--- src/rtl/rcc_bdcr_pkg.sv ---
// Shared definitions for the BDCR bus-side write controller: field layout,
// lane-to-field mapping and FSM encoding.
package rcc_bdcr_pkg;

  // BDCR field positions
  localparam int unsigned BdrstBit    = 16;
  localparam int unsigned RtcenBit    = 15;
  localparam int unsigned RtcselLsb   = 8;
  localparam int unsigned RtcselW     = 2;
  localparam int unsigned LsecssdBit  = 6;
  localparam int unsigned LsecssonBit = 5;
  localparam int unsigned LsedrvLsb   = 3;
  localparam int unsigned LsedrvW     = 2;
  localparam int unsigned LsebypBit   = 2;
  localparam int unsigned LserdyBit   = 1;
  localparam int unsigned LseonBit    = 0;

  // Byte lanes: lane 0 carries the LSE controls, lane 1 the RTC controls,
  // lane 2 the backup-domain software reset.
  localparam int unsigned NumLanes  = 3;
  localparam int unsigned LaneLse   = 0;
  localparam int unsigned LaneRtc   = 1;
  localparam int unsigned LaneBdrst = 2;

  // Number of backup-domain bits synchronized back for read-back
  localparam int unsigned RbW = 11;

  typedef enum logic [1:0] {
    StIdle,
    StSetup,
    StPulse,
    StHold
  } bdcr_state_e;

  typedef struct packed {
    logic       bdrst;
    logic       rtcen;
    logic [1:0] rtcsel;
    logic       lsecsson;
    logic [1:0] lsedrv;
    logic       lsebyp;
    logic       lseon;
  } bdcr_nxt_t;

  // Replace only the fields belonging to enabled lanes.
  function automatic bdcr_nxt_t merge_lanes(bdcr_nxt_t cur, logic [31:0] data,
                                            logic [NumLanes-1:0] lane);
    bdcr_nxt_t res;
    res = cur;
    if (lane[LaneLse]) begin
      res.lsecsson = data[LsecssonBit];
      res.lsedrv   = data[LsedrvLsb +: LsedrvW];
      res.lsebyp   = data[LsebypBit];
      res.lseon    = data[LseonBit];
    end
    if (lane[LaneRtc]) begin
      res.rtcen  = data[RtcenBit];
      res.rtcsel = data[RtcselLsb +: RtcselW];
    end
    if (lane[LaneBdrst]) begin
      res.bdrst = data[BdrstBit];
    end
    return res;
  endfunction

endpackage

--- src/rtl/rcc_bdcr_sync.sv ---
// Multi-stage flop synchronizer, per-bit, async active-low reset to zero.
module rcc_bdcr_sync #(
  parameter int unsigned Stages = 2,
  parameter int unsigned Width  = 1
) (
  input  logic             clk_i,
  input  logic             rst_ni,
  input  logic [Width-1:0] d_i,
  output logic [Width-1:0] q_o
);

  logic [Width-1:0] stage_q [Stages];
  logic [Width-1:0] stage_d [Stages];

  // Shift the chain by one stage per clock
  always_comb begin
    stage_d[0] = d_i;
    for (int i = 1; i < int'(Stages); i++) begin
      stage_d[i] = stage_q[i-1];
    end
  end

  // Stage registers
  always_ff @(posedge clk_i or negedge rst_ni) begin
    if (!rst_ni) begin
      for (int i = 0; i < int'(Stages); i++) begin
        stage_q[i] <= '0;
      end
    end else begin
      for (int i = 0; i < int'(Stages); i++) begin
        stage_q[i] <= stage_d[i];
      end
    end
  end

  assign q_o = stage_q[Stages-1];

endmodule

--- src/rtl/rcc_bdcr_wr_ctrl.sv ---
// Bus-side BDCR writer: turns a one-cycle decode write into registered,
// glitch-free byte strobes with setup/hold-framed data, and synchronizes the
// backup-domain state back into the bus clock.
module rcc_bdcr_wr_ctrl
  import rcc_bdcr_pkg::*;
#(
  parameter int unsigned SETUP_CYC   = 2,
  parameter int unsigned PULSE_CYC   = 2,
  parameter int unsigned HOLD_CYC    = 2,
  parameter int unsigned SYNC_STAGES = 2
) (
  input  logic        clk,
  input  logic        rst_n,
  input  logic        dbp,
  input  logic        bdcr_wr_req,
  input  logic [31:0] bdcr_wr_data,
  input  logic [3:0]  bdcr_wr_strb,
  output logic        bdcr_wr_busy,
  output logic        bdcr_wr_err,
  output logic        rcc_bdcr_byte0_wren,
  output logic        rcc_bdcr_byte1_wren,
  output logic        rcc_bdcr_byte2_wren,
  output logic        nxt_rcc_bdcr_bdrst,
  output logic        nxt_rcc_bdcr_rtcen,
  output logic [1:0]  nxt_rcc_bdcr_rtcsel,
  output logic        nxt_rcc_bdcr_lsecsson,
  output logic [1:0]  nxt_rcc_bdcr_lsedrv,
  output logic        nxt_rcc_bdcr_lsebyp,
  output logic        nxt_rcc_bdcr_lseon,
  input  logic        cur_rcc_bdcr_bdrst,
  input  logic        cur_rcc_bdcr_rtcen,
  input  logic [1:0]  cur_rcc_bdcr_rtcsel,
  input  logic        cur_rcc_bdcr_lsecssd,
  input  logic        cur_rcc_bdcr_lsecsson,
  input  logic [1:0]  cur_rcc_bdcr_lsedrv,
  input  logic        cur_rcc_bdcr_lsebyp,
  input  logic        cur_rcc_bdcr_lseon,
  input  logic        cur_rcc_bdcr_lserdy,
  input  logic        lsecss_fail,
  output logic [31:0] bdcr_rdata,
  output logic        lsecss_fail_sync
);

  localparam int unsigned MaxCyc01 = (SETUP_CYC > PULSE_CYC) ? SETUP_CYC : PULSE_CYC;
  localparam int unsigned MaxCyc   = (MaxCyc01 > HOLD_CYC) ? MaxCyc01 : HOLD_CYC;
  localparam int unsigned CntW     = (MaxCyc > 1) ? $clog2(MaxCyc) : 1;

  localparam logic [CntW-1:0] SetupLd = CntW'(SETUP_CYC - 1);
  localparam logic [CntW-1:0] PulseLd = CntW'(PULSE_CYC - 1);
  localparam logic [CntW-1:0] HoldLd  = CntW'(HOLD_CYC - 1);

  bdcr_state_e         state_q, state_d;
  logic [CntW-1:0]     cnt_q, cnt_d;
  logic [NumLanes-1:0] lane_q, lane_d;
  logic [NumLanes-1:0] wren_q, wren_d;
  bdcr_nxt_t           nxt_q, nxt_d;
  logic                busy_q, busy_d;
  logic                err_q, err_d;
  logic                cnt_zero;

  // Data bits without a writable field, and the unused fourth byte enable
  logic unused_wr;
  assign unused_wr = ^{bdcr_wr_strb[3], bdcr_wr_data[31:17], bdcr_wr_data[14:10],
                       bdcr_wr_data[7:6], bdcr_wr_data[1]};

  assign cnt_zero = (cnt_q == '0);

  // Sequencer next-state: accept, frame setup/pulse/hold, flag bad requests
  always_comb begin
    state_d = state_q;
    cnt_d   = cnt_q;
    lane_d  = lane_q;
    nxt_d   = nxt_q;
    err_d   = 1'b0;

    unique case (state_q)
      StIdle: begin
        if (bdcr_wr_req) begin
          if (!dbp) begin
            err_d = 1'b1;
          end else if (|bdcr_wr_strb[NumLanes-1:0]) begin
            lane_d  = bdcr_wr_strb[NumLanes-1:0];
            nxt_d   = merge_lanes(nxt_q, bdcr_wr_data, bdcr_wr_strb[NumLanes-1:0]);
            state_d = StSetup;
            cnt_d   = SetupLd;
          end
        end
      end
      StSetup: begin
        if (cnt_zero) begin
          state_d = StPulse;
          cnt_d   = PulseLd;
        end else begin
          cnt_d = cnt_q - CntW'(1);
        end
      end
      StPulse: begin
        if (cnt_zero) begin
          state_d = StHold;
          cnt_d   = HoldLd;
        end else begin
          cnt_d = cnt_q - CntW'(1);
        end
      end
      StHold: begin
        if (cnt_zero) begin
          state_d = StIdle;
        end else begin
          cnt_d = cnt_q - CntW'(1);
        end
      end
      default: state_d = StIdle;
    endcase

    // A request during a sequence is dropped and flagged
    if (state_q != StIdle && bdcr_wr_req) begin
      err_d = 1'b1;
    end
  end

  // Strobes and busy are decoded from the next state so the flops drive them cleanly
  always_comb begin
    wren_d = (state_d == StPulse) ? lane_q : '0;
    busy_d = (state_d != StIdle);
  end

  // Sequencer and output registers
  always_ff @(posedge clk or negedge rst_n) begin
    if (!rst_n) begin
      state_q <= StIdle;
      cnt_q   <= '0;
      lane_q  <= '0;
      wren_q  <= '0;
      nxt_q   <= '0;
      busy_q  <= 1'b0;
      err_q   <= 1'b0;
    end else begin
      state_q <= state_d;
      cnt_q   <= cnt_d;
      lane_q  <= lane_d;
      wren_q  <= wren_d;
      nxt_q   <= nxt_d;
      busy_q  <= busy_d;
      err_q   <= err_d;
    end
  end

  assign bdcr_wr_busy          = busy_q;
  assign bdcr_wr_err           = err_q;
  assign rcc_bdcr_byte0_wren   = wren_q[LaneLse];
  assign rcc_bdcr_byte1_wren   = wren_q[LaneRtc];
  assign rcc_bdcr_byte2_wren   = wren_q[LaneBdrst];
  assign nxt_rcc_bdcr_bdrst    = nxt_q.bdrst;
  assign nxt_rcc_bdcr_rtcen    = nxt_q.rtcen;
  assign nxt_rcc_bdcr_rtcsel   = nxt_q.rtcsel;
  assign nxt_rcc_bdcr_lsecsson = nxt_q.lsecsson;
  assign nxt_rcc_bdcr_lsedrv   = nxt_q.lsedrv;
  assign nxt_rcc_bdcr_lsebyp   = nxt_q.lsebyp;
  assign nxt_rcc_bdcr_lseon    = nxt_q.lseon;

  // Read-back path
  logic [RbW-1:0] rb_async, rb_sync;

  assign rb_async = {cur_rcc_bdcr_bdrst, cur_rcc_bdcr_rtcen, cur_rcc_bdcr_rtcsel,
                     cur_rcc_bdcr_lsecssd, cur_rcc_bdcr_lsecsson, cur_rcc_bdcr_lsedrv,
                     cur_rcc_bdcr_lsebyp, cur_rcc_bdcr_lserdy, cur_rcc_bdcr_lseon};

  rcc_bdcr_sync #(
    .Stages (SYNC_STAGES),
    .Width  (RbW)
  ) u_rb_sync (
    .clk_i  (clk),
    .rst_ni (rst_n),
    .d_i    (rb_async),
    .q_o    (rb_sync)
  );

  rcc_bdcr_sync #(
    .Stages (SYNC_STAGES),
    .Width  (1)
  ) u_css_sync (
    .clk_i  (clk),
    .rst_ni (rst_n),
    .d_i    (lsecss_fail),
    .q_o    (lsecss_fail_sync)
  );

  // Place synchronized bits at their BDCR positions
  always_comb begin
    bdcr_rdata                              = '0;
    bdcr_rdata[LseonBit]                    = rb_sync[0];
    bdcr_rdata[LserdyBit]                   = rb_sync[1];
    bdcr_rdata[LsebypBit]                   = rb_sync[2];
    bdcr_rdata[LsedrvLsb +: LsedrvW]        = rb_sync[4:3];
    bdcr_rdata[LsecssonBit]                 = rb_sync[5];
    bdcr_rdata[LsecssdBit]                  = rb_sync[6];
    bdcr_rdata[RtcselLsb +: RtcselW]        = rb_sync[8:7];
    bdcr_rdata[RtcenBit]                    = rb_sync[9];
    bdcr_rdata[BdrstBit]                    = rb_sync[10];
  end

endmodule

--- config.mk ---
export PLATFORM = ihp-sg13g2
export DESIGN_NAME = rcc_bdcr_wr_ctrl
export DESIGN_NICKNAME = d
export VERILOG_FILES = /design/src/rtl/rcc_bdcr_pkg.sv /design/src/rtl/rcc_bdcr_sync.sv /design/src/rtl/rcc_bdcr_wr_ctrl.sv
export SDC_FILE = /design/constraint.sdc
export NUM_CORES = 1
export LEC_CHECK = 0
export ABC_CLOCK_PERIOD_IN_PS = 900
export BUFFER_PORTS_ARGS = -buffer_cell sg13g2_buf_2
export CORE_UTILIZATION = 39
export DETAILED_ROUTE_END_ITERATION = 10
export PLACE_DENSITY = 0.73
export SLEW_MARGIN = 20
export SYNTH_ARGS = -nofsm -noshare
export SYNTH_HDL_FRONTEND = slang
export SYNTH_HIERARCHICAL = 1
export SYNTH_SLANG_ARGS = --single-unit
--- constraint.sdc ---
create_clock -name clk -period 0.9 [get_ports clk]
set_input_delay 0.135 -clock clk [delete_from_list [all_inputs] [get_ports clk]]
set_output_delay 0.135 -clock clk [all_outputs]
set_load 0.02 [all_outputs]
==> impl_results.md, run 1 <==
* CTS tree: done
* Setup crit end: nxt_rcc_bdcr_rtcen
* Io pins at a little under 100
* Htree depth at 3
* Crit path launch type: flip-flop
* Input/output buffers at 53
* FF+latch count, synth at 44
* DIE HEIGHT at between 100 and 150 µm
* Most frequent cells in the layout: buf_2 (59), dfrbpq_1 (44), tielo (21), dlygate4sd3_1 (12), buf_4 (10)
* Worst R2R Path Depth at 4
* Core Rows at 21
* First-pass GRT wire length at between 7000 and 8000 µm
* RSZ-0062 raised after global routing: no
* DRC Markers at 0
* # diodes at 0
* Initial drt markers at 37
* Crit-path max FO at 5
* Reg clk slew, reported paths at approximately 0.040 ns
* Final Skew at between 0.002 and 0.003 ns
* Worst Tran Pin Value at between 0.2 and 0.25 ns
* Metal4 usage at 0%
* Avg Cell Area, Syn at about 26 µm²
* Layout Cells excl Fill at 195
* DR pass1 iterations at 3
* Synth warnings at 5
* ANT nets after route at 0
* Vias in the first global route at approximately 1,100
* PnR worst setup slack at 0.0632 ns
* CP Data Required Time at approximately 1.0 ns
* Pin count of the biggest net entering global routing at 9
* Setup repair bufs after CTS at 0
* Total track usage at under 10%
* Metal3 GRT Util at between 8 and 9%
* CP arrival at ~0.94 ns
* CTS Buffer Depth at 2
* Max-slew violations at 0
* Initial antenna violation count at 0
* Placed Instances at 170
* Crit path time final at about 0.84 ns
* Skew-Pair Late Insertion Delay at about 0.23 ns
* DIE AREA at around 14,000 µm²
* CTS Sinks at 44
* Sequential element share of the synthesized area at between 70% and 80%
* DP Wirelength at 4140 µm
* Setup slack, reg-to-reg at between 0.06 and 0.07 ns
* Core area at 6670 µm²
* Fin crit share at 93.0%
* CP startpoint: state_q[0]
* GPL Wtd Cong at between 0.5 and 0.6
* TNS Setup at 0 ns
* Die width at 119 µm
* Fillers at approximately 340
* Final WL at between 5000 and 6000 µm
* Slew headroom at about nine tenths
* Cell Area, Synth at about 2800 µm²
* Worst vdd ir at between 8 and 9 mV
* Layout area overhead at 33.3%
* Netlist cell types at 21
* Root Driver: buf_4
* Status: finished clean
* Most common cell after layout, fill and taps aside: buf_2
* Routed len/inst at ~27 µm
* Post-Place Setup Slack at between 0.05 and 0.06 ns
* GR Metal2 Demand/Resource at approximately an eighth
* Worst flop-to-flop path endpoint: nxt_rcc_bdcr_rtcen
* Via Count at about 940
* Share of layout cells above drive strength 1 at a little over a third
* HP Class: in2reg
* Max_cap viols at 0
* Hold Vio Cnt, Final at 0
* Mapped Cells at 107
* Num CTS Buffers at 9
* Busiest grt layer: Metal2
* Crit Path Category: reg2reg
* Peak Freq at 1200 MHz
* Fin util at a little under three fifths
* Gr ovfl total at 0
* R2r startpoint: state_q[0]
* Routed vias/inst at 4.81
* # Taps at 0
* Nets at 245
* Worst setup EP type: flip-flop
* Leak at about 220 nW
* Final setup fails at 0
* Power per Cell Area at 1400 nW/µm²
* Max-fanout violation count at 0
* Initial Util at between 40% and 50%
==> cells in the mapped netlist <==
cell type  count  area (µm²)
a22oi_1        1        10.8
dfrbpq_1      44        2160
or3_1          1        12.7
xnor2_1        1        14.5
nand4_1        3        32.7
nor3_1         1        9.07
and2_1         3        27.2
a21oi_1        3        27.2
tielo          1        7.26
nor2_2         1        10.9
buf_2          1        9.07
o21ai_1        5        45.4
mux2_1         9         163
inv_1          4        21.8
nand3b_1       1        12.7
buf_1         21         152
nand3_1        1        9.07
nand2b_1       1        9.07
nor2b_1        1        9.07
nand2_1        3        21.8
and4_1         1        14.5
==> how the worst min path moves through the flow <==
stage / start / endpoint / slack [ns] / depth (start not counted)
2_1_floorplan: lsecss_fail / u_css_sync/stage_d[0] / 0.17 / 0
3_3_place_gp: u_css_sync/stage_d[0] / u_css_sync/q_o / 0.18 / 0
3_5_place_dp: u_rb_sync/stage_d[2] / u_rb_sync/q_o[2] / 0.18 / 0
4_1_cts: bdcr_wr_req / bdcr_wr_err / 0.08 / 3
5_1_grt: bdcr_wr_req / bdcr_wr_err / 0.07 / 3
6_report: dbp / bdcr_wr_err / 0.09 / 2
==> stage by stage <==
stage	hold slack (ns)	total power [mW]	cell area, µm²
floorplan	0.167	3.94	2920
global placement	0.184	4.32	3340
detailed placement	0.184	4.38	3340
CTS	0.0784	5.21	3690
global route	0.0747	5.41	3700
finish	0.0852	5.19	3700
==> power by group <==
group	switching, mW	internal, mW	total (mW)
Sequential	0.138	3.22	3.36
Clock	0.408	0.380	0.789
Combinational	0.560	0.476	1.04
==> registers in the layout, indices dropped and copies added (netlist names) <==
| name | cells |
|---|---|
| nxt_rcc_bdcr_lsebyp | 1 |
| nxt_rcc_bdcr_lsedrv | 2 |
| nxt_rcc_bdcr_bdrst | 1 |
| u_css_sync/stage_d | 1 |
| bdcr_wr_err | 1 |
| u_rb_sync/stage_d | 11 |
| state_q | 2 |
| cnt_q | 1 |
| u_rb_sync/q_o | 11 |
| nxt_rcc_bdcr_rtcen | 1 |
| nxt_rcc_bdcr_lseon | 1 |
| bdcr_wr_busy | 1 |
| lane_q | 3 |
| nxt_rcc_bdcr_lsecsson | 1 |
| nxt_rcc_bdcr_rtcsel | 2 |
| wren_q | 3 |
| u_css_sync/q_o | 1 |
==> what timing repair did <==
action                                 in CTS  in global routing
setup endpoints to repair                   0                  7
resized for setup                           0                  4
hold buffers                               12                  0
endpoints found under the hold margin      12                  0
==> kinds of logic (layout without fill, tap and decap cells) <==
logic type	Yosys count	count (layout)	share of synthesized area, %
other cells	1	21	0.261
mux	9	9	5.88
xor+xnor	1	1	0.523
simple gates	17	17	6.08
buf+inv	26	94	6.60
flops	44	44	77.6
compound gates	9	9	3.01
==> critical path: stages (launching register included) <==
cell and delay (ns):
dfrbpq_1 0.19, nor2_2 0.10, nand4_1 0.15, buf_2 0.14, mux2_1 0.14
==> area by class of cell <==
class	instances	area [µm²]	area share (%)
Tie cell	21	152	4.12
Clock inverter	4	21.8	0.589
Timing Repair Buffer	77	782	21.1
Multi-Input combinational cell	36	435	11.8
Inverter	4	21.8	0.589
Sequential cell	44	2160	58.3
Clock buffer	9	131	3.53
==> routing by layer <==
| metal | wire length, µm | share of wire, % |
|---|---|---|
| Metal2 | 2770 | 53 |
| Metal3 | 2430 | 47 |
| Metal4 | 4 | 0.077 |
| Metal5 | 0 | 0 |
Note: power is estimated with default switching activity, not from simulation.
==> inputs of run 2 (changes only) <==
- CORE_ASPECT_RATIO: not set -> 1.4
==> run 2 against run 1 <==
Compared with the run above:
- critical path depth did not move
- cell count did not move
- maximum frequency fell by 0.20%
- non-clock buffer count did not move
- worst hold slack improved by 0.0090 ns
- utilization fell by 2.8 points
- count of clock-buffer cells in the layout did not move
- via count fell by 0.32%
- combinational power barely moved
- register-to-register slack barely moved
- largest cell class unchanged
- largest power group unchanged
- worst setup slack got worse by 0.0017 ns
==> impl_results.md, run 2 (same netlist as run 1, synthesis figures left out) <==
* CTS Buffer Depth at 2 (unchanged)
* Initial drt markers at 28 (was 37)
* Slew headroom at 91.5% (was 91.9%)
* First-pass GRT wire length at 7550 µm (was 7820 µm)
* Total track usage at 5.12% (was 5.29%)
* Crit Path Category: reg2reg (unchanged)
* Leak at 233 nW (was 215 nW)
* Critical-path top delay cell: dfrbpq_1 (unchanged)
* Peak Freq at 1190 MHz (was 1200 MHz)
* Worst vdd ir at 5.98 mV (was 8.47 mV)
* Initial Util at 39.8% (was 41.6%)
* Crit path launch type: flip-flop (unchanged)
* Comb pwr share at 19.9% (was 20.0%)
* Layout area overhead at 32.5% (was 33.3%)
* Final setup fails at 0 (unchanged)
* Num CTS Buffers at 9 (unchanged)
* CP peak stage delay at 0.19 ns (about the same)
* Status: finished clean (unchanged)
* Layout Cells excl Fill at 195 (unchanged)
* CTS Sinks at 44 (unchanged)
* Die width at 106 µm (was 119 µm)
* Part of the power in registers at 65.1% (was 64.8%)
* DIE HEIGHT at 135 µm (was 119 µm)
* Switch share at 21.1% (was 21.3%)
* Max-slew violations at 0 (unchanged)
* Initial antenna violation count at 0 (unchanged)
* Skew-Pair Late Insertion Delay at 0.22 ns (was 0.23 ns)
* Input/output buffers at 53 (unchanged)
* Worst Tran Pin Value at 0.213 ns (was 0.204 ns)
* Crit path time final at 0.838 ns (was 0.837 ns)
* Pin count of the biggest net entering global routing at 9 (unchanged)
* # diodes at 0 (unchanged)
* Hold slack at 0.0942 ns (was 0.0852 ns)
* Most common cell after layout, fill and taps aside: buf_2 (unchanged)
* TNS Setup at 0 ns (unchanged)
* Core area at 6980 µm² (was 6670 µm²)
* Psw at 1.09 mW (was 1.11 mW)
* GPL Wtd Cong at 0.557 (was 0.567)
* Max_cap viols at 0 (unchanged)
* Clock share of power at 15.1% (was 15.2%)
* Gr ovfl total at 0 (unchanged)
* Most frequent cells in the layout: buf_2 (55), dfrbpq_1 (44), tielo (21), dlygate4sd3_1 (12), buf_1 (10) (was buf_2 (59), dfrbpq_1 (44), tielo (21), dlygate4sd3_1 (12), buf_4 (10))
* Root Driver: buf_4 (unchanged)
* Fin util at 52.7% (was 55.5%)
* Htree depth at 3 (unchanged)
* Final WL at 5190 µm (was 5200 µm)
* Routed len/inst at 26.6 µm (was 26.7 µm)
* Metal3 routed wirelength at 2260 µm (was 2430 µm)
* Fin crit share at 93.2% (was 93.0%)
* Via Count at 935 (was 938)
* ANT nets after route at 0 (unchanged)
* Final Skew at 0.00344 ns (was 0.00292 ns)
* CTS tree: done (unchanged)
* Hold depth at 2 (unchanged)
* Share of layout cells above drive strength 1 at 33.3% (was 36.4%)
* Worst R2R Path Depth at 4 (unchanged)
* Routed wl Metal4 at 13 µm (was 4 µm)
* DRC Markers at 0 (unchanged)
* HP Class: in2reg (unchanged)
* Hold Vio Cnt, Final at 0 (unchanged)
* Metal2 Wirelength at 2910 µm (was 2770 µm)
* Crit-path cells: nor2_2, nand4_1, buf_2, mux2_1 (unchanged)
* CP arrival at 0.94 ns (about the same)
* Crit-path max FO at 6 (was 5)
* Internal power at 4.08 mW (about the same)
* Nets at 245 (unchanged)
* Core Rows at 26 (was 21)
* Routed vias/inst at 4.79 (was 4.81)
* Io pins at 99 (unchanged)
* Power per Cell Area at 1400 nW/µm² (about the same)
* Reg clk slew, reported paths at 0.04 ns (about the same)
* Worst setup EP type: flip-flop (unchanged)
* Fillers at 369 (was 336)
* # Taps at 0 (unchanged)
* Vias in the first global route at 1,057 (was 1,071)
* Setup slack, reg-to-reg at 0.06 ns (about the same)
* DIE AREA at 14,300 µm² (was 14,200 µm²)
* Max-fanout violation count at 0 (unchanged)
* Placed Instances at 169 (was 170)
* DP Wirelength at 4150 µm (was 4140 µm)
* DR pass1 iterations at 4 (was 3)
* CP Data Required Time at 1.00 ns (was 1.01 ns)
[run 2: critical path, delay by kind of cell (launching register included)]
kind,cells,cell delay (ns)
and+or+nand+nor,2,0.24
DFF,1,0.19
muxes,1,0.15
buffers and inverters,1,0.14
[run 2: metrics by stage]
stage               instance area [µm²]  worst slack (ns)  power (mW)
CTS                                3670            0.0212        5.19
floorplan                          2920            0.0119        3.94
global route                       3680         -0.000824        5.39
detailed placement                 3320            0.0418        4.37
finish                             3680            0.0615        5.17
global placement                   3320            0.0633        4.32
[run 2: timing repair]
item / in CTS / in global routing
hold endpoints to repair: 12 / 0
hold buffers: 12 / 0
setup buffers: 0 / 1
endpoints found under the setup margin: 0 / 8
resized for setup: 0 / 2
[run 2: final timing paths]
| check | start | to |
|---|---|---|
| worst max-delay path | state_q[0] | nxt_rcc_bdcr_lsedrv[0] |
| worst min-delay path | dbp | bdcr_wr_err |
| worst max register to register | state_q[0] | nxt_rcc_bdcr_lsedrv[0] |
| worst min register to register | u_rb_sync/stage_d[10] | u_rb_sync/q_o[10] |
| max in group asynchronous | rst_n | nxt_rcc_bdcr_lsebyp |
| min in group asynchronous | rst_n | nxt_rcc_bdcr_bdrst |
[run 2: area by class of cell]
class	count	area [µm²]	share of cell area [%]
tie	21	152	4.14
clock inverter	4	21.8	0.592
inverter	4	21.8	0.592
multi-input combinational	36	430	11.7
sequential	44	2160	58.6
clock buffer	9	131	3.55
timing repair buffer	77	767	20.9
[run 2: power by group through the flow]
| stage | combinational, mW | clock (mW) | sequential, mW |
|---|---|---|---|
| floorplan | 0.376 | 0 | 3.56 |
| CTS | 1.02 | 0.802 | 3.37 |
| global route | 1.13 | 0.872 | 3.39 |
| finish | 1.03 | 0.780 | 3.36 |
| global placement | 0.946 | 0 | 3.37 |
| detailed placement | 0.974 | 0 | 3.40 |
[run 2: metal layers]
layer | up-vias | GRT usage [%] | share of wire (%)
Metal4 | 0 | 0 | 0.25
Metal2 | 406 | 13.4 | 56
Metal1 | 525 | - | -
Metal3 | 4 | 7.70 | 44
Metal5 | - | 0 | 0
